## config.mk

```make
export PLATFORM = asap7
export DESIGN_NAME = mem_arbiter_flat
export DESIGN_NICKNAME = d
export VERILOG_FILES = /design/src/rtl/arc_pkg.sv /design/src/rtl/mem_arbiter_if.sv /design/src/rtl/mem_tag_pipe.sv /design/src/rtl/mem_arbiter.sv /design/src/flat_wrapper.sv
export SDC_FILE = /design/constraint.sdc
export NUM_CORES = 1
export LEC_CHECK = 0
export BUFFER_PORTS_ARGS = -buffer_cell BUFx2_ASAP7_75t_R
export CORE_UTILIZATION = 33
export CORNER = TC
export DETAILED_ROUTE_END_ITERATION = 10
export PLACE_DENSITY_LB_ADDON = 0.08
export SLEW_MARGIN = 5
export SYNTH_ARGS = -nofsm -noshare
export SYNTH_HDL_FRONTEND = slang
export SYNTH_SLANG_ARGS = --single-unit
```

## constraint.sdc

```tcl
# times in ps, capacitances in fF
create_clock -name i_clk -period 371 [get_ports i_clk]
set_clock_uncertainty 5 [all_clocks]
set_input_delay 37.1 -clock i_clk [delete_from_list [all_inputs] [get_ports i_clk]]
set_output_delay 37.1 -clock i_clk [all_outputs]
set_load 1 [all_outputs]
```

## src/rtl/arc_pkg.sv

```systemverilog
// Shared types for the unified-memory arbiter: requester source encoding and
// the per-access tag that travels alongside each memory access.
package arc_pkg;

    typedef enum logic [1:0] {SRC_NONE, SRC_INSTR, SRC_DATA} mem_src_e;

    typedef struct packed {
        logic     valid;
        mem_src_e src;
        logic     we;
        logic     killed;
    } mem_tag_t;

    localparam int MEM_LAT_MAX = 4;

    localparam mem_tag_t TAG_NONE = '0;

    // A redirect only invalidates instruction fetches; data accesses always complete.
    function automatic mem_tag_t kill_instr(input mem_tag_t tag, input logic flush);
        mem_tag_t t;
        t = tag;
        if (flush && tag.valid && (tag.src == SRC_INSTR)) begin
            t.killed = 1'b1;
        end
        return t;
    endfunction

endpackage

```

## src/rtl/mem_arbiter_if.sv

```systemverilog
// Bundle of fetch/load-store request and response signals plus the external
// memory port, shared between the core requesters and mem_arbiter.
// Handshake: a request transfers on any cycle where valid && ready; responses are
// single-cycle valid pulses with no backpressure and must always be sunk.
interface mem_arbiter_if #(
    parameter int ADDR_W = 32,
    parameter int DATA_W = 32
);
    logic              i_ireq_valid;
    logic [ADDR_W-1:0] i_ireq_addr;
    logic              o_ireq_ready;
    logic              o_irsp_valid;
    logic [DATA_W-1:0] o_irsp_data;
    logic              i_dreq_valid;
    logic              i_dreq_we;
    logic [ADDR_W-1:0] i_dreq_addr;
    logic [DATA_W-1:0] i_dreq_wdata;
    logic              o_dreq_ready;
    logic              o_drsp_valid;
    logic [DATA_W-1:0] o_drsp_data;
    logic              i_flush;
    logic              o_mem_en;
    logic              o_mem_we;
    logic [ADDR_W-1:0] o_mem_addr;
    logic [DATA_W-1:0] o_mem_wdata;
    logic [DATA_W-1:0] i_mem_rdata;
    logic              o_stall;

    modport slave (
        input  i_ireq_valid, i_ireq_addr, i_dreq_valid, i_dreq_we, i_dreq_addr,
               i_dreq_wdata, i_flush, i_mem_rdata,
        output o_ireq_ready, o_irsp_valid, o_irsp_data, o_dreq_ready, o_drsp_valid,
               o_drsp_data, o_mem_en, o_mem_we, o_mem_addr, o_mem_wdata, o_stall
    );

    modport master (
        output i_ireq_valid, i_ireq_addr, i_dreq_valid, i_dreq_we, i_dreq_addr,
               i_dreq_wdata, i_flush, i_mem_rdata,
        input  o_ireq_ready, o_irsp_valid, o_irsp_data, o_dreq_ready, o_drsp_valid,
               o_drsp_data, o_mem_en, o_mem_we, o_mem_addr, o_mem_wdata, o_stall
    );

endinterface

```

## src/rtl/mem_tag_pipe.sv

```systemverilog
// Fixed-latency delay line of access tags; a flush marks every in-flight
// instruction tag as killed while the newly pushed tag enters clean.
module mem_tag_pipe
    import arc_pkg::*;
#(
    parameter int MEM_LAT = 1
) (
    input  logic     i_clk,
    input  logic     i_rst_n,
    input  mem_tag_t i_tag,
    input  logic     i_flush,
    output mem_tag_t o_tag
);

    mem_tag_t r_stage [MEM_LAT];

    always_ff @(posedge i_clk or negedge i_rst_n) begin
        if (!i_rst_n) begin
            for (int k = 0; k < MEM_LAT; k++) begin
                r_stage[k] <= TAG_NONE;
            end
        end else begin
            r_stage[0] <= i_tag;
            for (int k = 1; k < MEM_LAT; k++) begin
                r_stage[k] <= kill_instr(r_stage[k-1], i_flush);
            end
        end
    end

    // The tag leaving the last stage lines up with the memory read data.
    assign o_tag = r_stage[MEM_LAT-1];

endmodule

```

## src/rtl/mem_arbiter.sv

```systemverilog
// Arbitrates fetch and load/store requests onto the single-ported memory,
// with data priority, a fetch starvation guard and tagged response routing.
module mem_arbiter
    import arc_pkg::*;
#(
    parameter int ADDR_W     = 32,
    parameter int DATA_W     = 32,
    parameter int MEM_LAT    = 1,
    parameter int MAX_DBURST = 4
) (
    input logic          i_clk,
    input logic          i_rst_n,
    mem_arbiter_if.slave i_bus
);

    localparam int SW = (MAX_DBURST < 1) ? 1 : $clog2(MAX_DBURST + 1);
    localparam logic [SW-1:0] DBURST_MAX = SW'(MAX_DBURST);

    logic [SW-1:0]     r_dstreak;
    logic              w_starved;
    logic              w_grant_i;
    logic              w_grant_d;
    logic              w_irsp;
    logic              w_drsp;
    logic [ADDR_W-1:0] w_mem_addr;
    logic [DATA_W-1:0] w_mem_wdata;
    mem_tag_t          w_push_tag;
    mem_tag_t          w_out_tag;

    // Grants are held off while reset is asserted so the memory strobe stays quiet.
    always_comb begin
        w_starved = (r_dstreak == DBURST_MAX);
        w_grant_d = i_rst_n && i_bus.i_dreq_valid && (!i_bus.i_ireq_valid || !w_starved);
        w_grant_i = i_rst_n && i_bus.i_ireq_valid && (!i_bus.i_dreq_valid || w_starved);
    end

    always_ff @(posedge i_clk or negedge i_rst_n) begin
        if (!i_rst_n) begin
            r_dstreak <= '0;
        end else if (!i_bus.i_ireq_valid || w_grant_i) begin
            r_dstreak <= '0;
        end else if (w_grant_d && !w_starved) begin
            r_dstreak <= r_dstreak + SW'(1);
        end
    end

    always_comb begin
        w_mem_addr  = '0;
        w_mem_wdata = '0;
        w_push_tag  = TAG_NONE;
        if (w_grant_d) begin
            w_mem_addr  = i_bus.i_dreq_addr;
            w_mem_wdata = i_bus.i_dreq_we ? i_bus.i_dreq_wdata : '0;
            w_push_tag  = '{valid: 1'b1, src: SRC_DATA, we: i_bus.i_dreq_we, killed: 1'b0};
        end else if (w_grant_i) begin
            w_mem_addr  = i_bus.i_ireq_addr;
            w_push_tag  = '{valid: 1'b1, src: SRC_INSTR, we: 1'b0, killed: 1'b0};
        end
    end

    assign i_bus.o_ireq_ready = w_grant_i;
    assign i_bus.o_dreq_ready = w_grant_d;
    assign i_bus.o_mem_en     = w_grant_i || w_grant_d;
    assign i_bus.o_mem_we     = w_grant_d && i_bus.i_dreq_we;
    assign i_bus.o_mem_addr   = w_mem_addr;
    assign i_bus.o_mem_wdata  = w_mem_wdata;
    assign i_bus.o_stall      = (i_bus.i_ireq_valid && !w_grant_i) ||
                                (i_bus.i_dreq_valid && !w_grant_d);

    mem_tag_pipe #(
        .MEM_LAT (MEM_LAT)
    ) u_tag_pipe (
        .i_clk   (i_clk),
        .i_rst_n (i_rst_n),
        .i_tag   (w_push_tag),
        .i_flush (i_bus.i_flush),
        .o_tag   (w_out_tag)
    );

    always_comb begin
        w_irsp = w_out_tag.valid && (w_out_tag.src == SRC_INSTR) && !w_out_tag.killed;
        w_drsp = w_out_tag.valid && (w_out_tag.src == SRC_DATA);
    end

    // Stores acknowledge with zero data rather than whatever the memory drives.
    assign i_bus.o_irsp_valid = w_irsp;
    assign i_bus.o_irsp_data  = w_irsp ? i_bus.i_mem_rdata : '0;
    assign i_bus.o_drsp_valid = w_drsp;
    assign i_bus.o_drsp_data  = (w_drsp && !w_out_tag.we) ? i_bus.i_mem_rdata : '0;

endmodule

```

## src/flat_wrapper.sv

```systemverilog
// flat-port wrapper written by rule: the top's interface ports become plain ports
module mem_arbiter_flat import arc_pkg::*;
#(
    parameter int ADDR_W     = 32,
    parameter int DATA_W     = 32,
    parameter int MEM_LAT    = 1,
    parameter int MAX_DBURST = 4
)
  (i_clk, i_rst_n, i_bus_i_ireq_valid, i_bus_i_ireq_addr, i_bus_i_dreq_valid, i_bus_i_dreq_we, i_bus_i_dreq_addr, i_bus_i_dreq_wdata, i_bus_i_flush, i_bus_i_mem_rdata, i_bus_o_ireq_ready, i_bus_o_irsp_valid, i_bus_o_irsp_data, i_bus_o_dreq_ready, i_bus_o_drsp_valid, i_bus_o_drsp_data, i_bus_o_mem_en, i_bus_o_mem_we, i_bus_o_mem_addr, i_bus_o_mem_wdata, i_bus_o_stall);
  mem_arbiter_if #(.ADDR_W(ADDR_W), .DATA_W(DATA_W)) i_bus_i ();
  input logic i_clk;
  input logic i_rst_n;
  input wire logic [$bits(i_bus_i.i_ireq_valid)-1:0] i_bus_i_ireq_valid;
  input wire logic [$bits(i_bus_i.i_ireq_addr)-1:0] i_bus_i_ireq_addr;
  input wire logic [$bits(i_bus_i.i_dreq_valid)-1:0] i_bus_i_dreq_valid;
  input wire logic [$bits(i_bus_i.i_dreq_we)-1:0] i_bus_i_dreq_we;
  input wire logic [$bits(i_bus_i.i_dreq_addr)-1:0] i_bus_i_dreq_addr;
  input wire logic [$bits(i_bus_i.i_dreq_wdata)-1:0] i_bus_i_dreq_wdata;
  input wire logic [$bits(i_bus_i.i_flush)-1:0] i_bus_i_flush;
  input wire logic [$bits(i_bus_i.i_mem_rdata)-1:0] i_bus_i_mem_rdata;
  output wire logic [$bits(i_bus_i.o_ireq_ready)-1:0] i_bus_o_ireq_ready;
  output wire logic [$bits(i_bus_i.o_irsp_valid)-1:0] i_bus_o_irsp_valid;
  output wire logic [$bits(i_bus_i.o_irsp_data)-1:0] i_bus_o_irsp_data;
  output wire logic [$bits(i_bus_i.o_dreq_ready)-1:0] i_bus_o_dreq_ready;
  output wire logic [$bits(i_bus_i.o_drsp_valid)-1:0] i_bus_o_drsp_valid;
  output wire logic [$bits(i_bus_i.o_drsp_data)-1:0] i_bus_o_drsp_data;
  output wire logic [$bits(i_bus_i.o_mem_en)-1:0] i_bus_o_mem_en;
  output wire logic [$bits(i_bus_i.o_mem_we)-1:0] i_bus_o_mem_we;
  output wire logic [$bits(i_bus_i.o_mem_addr)-1:0] i_bus_o_mem_addr;
  output wire logic [$bits(i_bus_i.o_mem_wdata)-1:0] i_bus_o_mem_wdata;
  output wire logic [$bits(i_bus_i.o_stall)-1:0] i_bus_o_stall;
  assign i_bus_i.i_ireq_valid = i_bus_i_ireq_valid;
  assign i_bus_i.i_ireq_addr = i_bus_i_ireq_addr;
  assign i_bus_i.i_dreq_valid = i_bus_i_dreq_valid;
  assign i_bus_i.i_dreq_we = i_bus_i_dreq_we;
  assign i_bus_i.i_dreq_addr = i_bus_i_dreq_addr;
  assign i_bus_i.i_dreq_wdata = i_bus_i_dreq_wdata;
  assign i_bus_i.i_flush = i_bus_i_flush;
  assign i_bus_i.i_mem_rdata = i_bus_i_mem_rdata;
  assign i_bus_o_ireq_ready = i_bus_i.o_ireq_ready;
  assign i_bus_o_irsp_valid = i_bus_i.o_irsp_valid;
  assign i_bus_o_irsp_data = i_bus_i.o_irsp_data;
  assign i_bus_o_dreq_ready = i_bus_i.o_dreq_ready;
  assign i_bus_o_drsp_valid = i_bus_i.o_drsp_valid;
  assign i_bus_o_drsp_data = i_bus_i.o_drsp_data;
  assign i_bus_o_mem_en = i_bus_i.o_mem_en;
  assign i_bus_o_mem_we = i_bus_i.o_mem_we;
  assign i_bus_o_mem_addr = i_bus_i.o_mem_addr;
  assign i_bus_o_mem_wdata = i_bus_i.o_mem_wdata;
  assign i_bus_o_stall = i_bus_i.o_stall;
  mem_arbiter #(.ADDR_W(ADDR_W), .DATA_W(DATA_W), .MEM_LAT(MEM_LAT), .MAX_DBURST(MAX_DBURST)) u_core (.i_clk(i_clk), .i_rst_n(i_rst_n), .i_bus(i_bus_i));
endmodule
```

==> results of run 1 <==
synth_stat cells:
cell type,instances,share of area (%)
AO32x1,1,0.57
OA21x2,2,1.0
AND2x2,36,15
INVx2,1,0.29
AO21x1,1,0.43
BUFx4f,1,0.57
NOR2x1,2,0.86
TIEHIx1,1,0.21
OR4x1,1,0.50
INVx1,7,1.5
AO22x2,28,20
MAJx2,1,0.64
OA211x2,2,1.1
BUFx2,17,6.1
AOI211x1,1,0.86
AND4x1,3,1.5
AND3x1,68,29
DFFASRHQNx1,7,13
BUFx12f,1,1.3
AO22x1,4,2.6
BUFx6f,3,2.1
cells by family after synthesis:
logic type,Yosys count,share of synthesized area (%)
other cells,1,0.2149
compound gates,39,26.65
flops,7,13.04
simple gates,110,47.56
buf+inv,30,11.89
fa+ha+maj,1,0.6447
timing repair:
action,CTS,global route
hold buffers,1,0
endpoints found under the hold margin,7,0
resized for setup,0,0
power groups by stage:
stage	sequential (mW)	clock (mW)	combinational (mW)
final	0.0159	0.0190	0.0698
after global routing	0.0159	0.0201	0.0732
after CTS	0.0159	0.0193	0.0701
after detailed placement	0.0162	0	0.0698
after global placement	0.0162	0	0.0692
after floorplan	0.0162	0	0.0296
sequential cells by signal, summed over array words and instances (netlist names):
signal and count:
u_core.r_dstreak 3, u_core.u_tag_pipe.o_tag 4
metal layers:
metal	global-route usage (%)	wire length [um]
M2	22.18	307
M3	21.06	392
M4	9.863	198
M5	8.846	147
M6	0	0
M7	0	0
layout make-up:
cell class,count,area [sq um],share of cell area [%]
tie,7,0.3062,0.7573
clock buffer,4,0.2916,0.7212
inverter,8,0.3645,0.9016
timing repair buffer,272,19.95,49.33
multi-input combinational,150,15.24,37.68
tap,56,1.633,4.039
sequential,7,2.654,6.563
path summary, 6_finish.rpt:
check | from | endpoint | slack [ps]
worst min-delay path | i_rst_n | u_core.r_dstreak[2] | 10
max in group asynchronous | i_rst_n | u_core.u_tag_pipe.o_tag[1] | 332
worst min register to register | u_core.r_dstreak[1] | u_core.r_dstreak[1] | 87
min in group i_clk | i_bus_i_ireq_valid | u_core.r_dstreak[0] | 24
worst max register to register | u_core.r_dstreak[2] | u_core.u_tag_pipe.o_tag[1] | 137
worst max-delay path | u_core.r_dstreak[2] | i_bus_o_mem_addr[15] | 23
==> qor.txt, run 1 <==
Cell Chain, Critical Path = INVx2 > AND3x1 > AOI211x1 > BUFx6f > AO22x2 > BUFx2
Via/cell ratio = 6.087
Die width = 9.853 um
Pin count of the biggest net entering global routing = 68
Pre-CTS setup slack = 79.73 ps
Minimum clock period = 347.6 ps
Logic pwr share = 66.7%
Max Cap Violations = 0
Worst slew pin tran = 118.2 ps
Tcrit/Tclk final = 93.69%
Clock share of power = 18.1%
Pins Over Slew Limit = 0
DRC viols = 0
Wire per inst = 2.073 um
Num rows = 28
Die Y = 9.853 um
Final Non-Filler Cells = 504
Crit Path Category = register to output port
Setup Viol. Count Final = 0
Syn. warnings = 1
IO Port Bufs = 267
Sink Count = 7
CP Capture Type = output port
DP Area = 40.07 sq um
Buf/Inv on CP = 3
Core area = 58.79 sq um
TritonCTS Buffers = 3
Fin area = 40.43 sq um
Seq/Total Area, Yosys = 13.04%
Lkg Pwr = 42.40 nW
Worst-skew pair later-pin latency = 37 ps
CP Max Fanout = 67
Reg power frac = 15.2%
H-tree levels = 1
Setup TNS Final = 0 ps
Power Total = 0.1047 mW
Delay of the slowest critical-path stage = 74 ps
Maximum clock frequency = 2.877 GHz
Ant diodes = 0
Most frequent cells in the layout = BUFx2, AND3x1, AND2x2
Initial Utilization = 34.62%
RSZ-0062 raised after global routing = false
Final hold vios = 0
DRT iter0 DRCs = 112
First-pass GRT wire length = 1537 um
Netlist cell types = 21
Die area = 97.08 sq um
Area growth syn-to-layout = 98.64%
ANT nets after route = 0
Total GRT Usage = 12.40%
Crit-path leading delay family = buffers and inverters
GP Congestion = 0.6131
Final WL = 1045 um
Sw frac = 35.52%
Maximum VDD drop = 0.8521 mV
Type of the worst min-delay path = input port to async pin
Final Core Density = 68.77%
Number of cells on the worst reg-to-reg path = 5
NetSw = 0.03718 mW
Maximum clock insertion buffer count = 2
Post-DP HPWL = 911.8 um
Fin nets = 583
Status = finished, final reports clean
CP Launch Type = register
Drt pass-1 iters = 4
Syn Area/Cell = 0.1083 sq um
Vias in the first global route = 2894
PD cells = 2589 nW/um^2
Mapped Cells = 188
Mapped Area = 20.35 sq um
Root buffer cell = BUFx2
Most common cell after layout, fill and taps aside = BUFx2
CTS tree = built
Yosys reg bits = 7
WP data arrival = 306 ps
Layout fillers = 359
Req. time, crit path = 329 ps
Final worst slack = 23.40 ps
Grt ovf = 0
Internal power = 0.06744 mW
Headroom to the max-slew limit = 63.05%
Cell Count Post-Placement = 499
Slowest cell on crit path = DFFASRHQNx1
WP depth = 6
Num ports = 269
Worst-path clk slew = 16 ps
Post-CTS Repair Setup Buffers = 0
Share of post-route cells with drive strength above 1 = 77.23%
Hold_ws = 9.633 ps
Routed via count = 3068
No activity file was read; power rests on OpenSTA's default activity.
==> run 2, diff against run 1 <==
--- a/config.mk
+++ b/config.mk
@@ -12,3 +12,2 @@
 export PLACE_DENSITY_LB_ADDON = 0.08
-export SLEW_MARGIN = 5
 export SYNTH_ARGS = -nofsm -noshare
--- a/constraint.sdc
+++ b/constraint.sdc
@@ -5,2 +5,2 @@
 set_output_delay 37.1 -clock i_clk [all_outputs]
-set_load 1 [all_outputs]
+set_load 0.5 [all_outputs]
==> qor.txt, run 2 (synthesis results as in run 1) <==
Status = finished, final reports clean
Final worst slack = 28.61 ps
Area growth syn-to-layout = 98.92%
Maximum clock frequency = 2.921 GHz
Slowest cell on crit path = DFFASRHQNx1
Final hold vios = 0
DRT M2 WL = 327 um
Worst-path clk slew = 16 ps
PD cells = 2518 nW/um^2
First-pass GRT wire length = 1513 um
TritonCTS Buffers = 3
M4 routed WL = 195 um
Crit-path leading delay family = buffers and inverters
CTS tree = built
Worst-skew pair later-pin latency = 37 ps
Die Y = 9.853 um
Die area = 97.08 sq um
Setup TNS Final = 0 ps
Vias in the first global route = 2777
Most common cell after layout, fill and taps aside = BUFx2
Fin area = 40.49 sq um
Pre-CTS setup slack = 80.57 ps
Share of post-route cells with drive strength above 1 = 77.23%
Fin nets = 583
Post-CTS Repair Setup Buffers = 0
IO Port Bufs = 267
CP Capture Type = output port
GP Congestion = 0.6163
Pins Over Slew Limit = 0
H-tree levels = 1
Power Total = 0.1020 mW
Drt pass-1 iters = 2
Minimum clock period = 342.4 ps
RSZ-0062 raised after global routing = false
Root buffer cell = BUFx2
DRT iter0 DRCs = 98
Final WL = 1061 um
Core area = 58.79 sq um
Maximum VDD drop = 0.8256 mV
CP Max Fanout = 67
DP Area = 40.12 sq um
Lkg Pwr = 42.59 nW
Maximum clock insertion buffer count = 2
Die width = 9.853 um
ANT nets after route = 0
Via/cell ratio = 6.139
Num ports = 269
Post-DP HPWL = 917.2 um
Headroom to the max-slew limit = 63.70%
DRC viols = 0
Max Cap Violations = 0
CP Launch Type = register
Most frequent cells in the layout = BUFx2, AND3x1, AND2x2
Req. time, crit path = 329 ps
Type of the worst min-delay path = input port to async pin
Initial Utilization = 34.62%
Largest register FFs = 4
Delay of the slowest critical-path stage = 73 ps
Worst slew pin tran = 116.2 ps
Num rows = 28
CP startpoint = u_core.r_dstreak[2]
Ant diodes = 0
Buf/Inv on CP = 3
Total GRT Usage = 12.33%
Cell Chain, Critical Path = INVx2 > AND3x1 > AOI211x1 > BUFx6f > AO22x2 > BUFx2
Post_cts resized = 0
Tcrit/Tclk final = 92.29%
Hold_ws = 9.600 ps
M3 Wirelength = 386 um
Wire per inst = 2.105 um
Sink Count = 7
Routed via count = 3094
Pin count of the biggest net entering global routing = 68
Crit Path Category = register to output port
WP data arrival = 300 ps
Layout fillers = 383
Grt ovf = 0
Setup Viol. Count Final = 0
Critical R2R Launch = u_core.r_dstreak[2]
==> run 2: layout make-up <==
type | count | area, sq um | share of cell area [%]
repair buffers | 272 | 20.00 | 49.41
multi-input cells | 150 | 15.24 | 37.63
flip-flops and latches | 7 | 2.654 | 6.554
well taps | 56 | 1.633 | 4.033
inverters | 8 | 0.3645 | 0.9003
tie cells | 7 | 0.3062 | 0.7562
clock buffers | 4 | 0.2916 | 0.7202
==> run 2: routing by layer <==
layer / vias to the layer above / track usage, % / share of wire (%)
M5: 2 / 9.714 / 14
M4: 158 / 9.779 / 18
M1: 1198 / - / -
M2: 1387 / 23.53 / 31
M7: - / 0 / 0
M6: 0 / 0 / 0
M3: 349 / 19.06 / 36
==> run 2: final timing paths <==
kind | endpoint | slack [ps] | cells after the start
min in group i_clk | u_core.r_dstreak[0] | 24 | 2
max reg2reg | u_core.u_tag_pipe.o_tag[1] | 136 | 5
max in group asynchronous | u_core.u_tag_pipe.o_tag[1] | 332 | 2
max | i_bus_o_mem_addr[6] | 29 | 6
min reg2reg | u_core.r_dstreak[1] | 86 | 2
min | u_core.r_dstreak[2] | 10 | 2
==> run 2: timing repair <==
| action | CTS | global route |
|---|---|---|
| hold buffers | 1 | 0 |
| setup endpoints to repair | 0 | 0 |
| endpoints found under the hold margin | 7 | 0 |
==> run 2: per-stage QoR <==
| step | utilization, % | instances |
|---|---|---|
| 2_1_floorplan | - | 194 |
| 6_report | 68.87 | 504 |
| 3_5_place_dp | 68.25 | 499 |
| 4_1_cts | 68.87 | 504 |
| 3_3_place_gp | 68.25 | 499 |
| 5_1_grt | 68.87 | 504 |
==> run 2: where the power goes <==
part	switching, mW	total, mW	internal [mW]
Sequential	0.000641	0.0159	0.0152
Combinational	0.0259	0.0673	0.0413
Clock	0.00800	0.0188	0.0108
Total	0.0345	0.102	0.0674
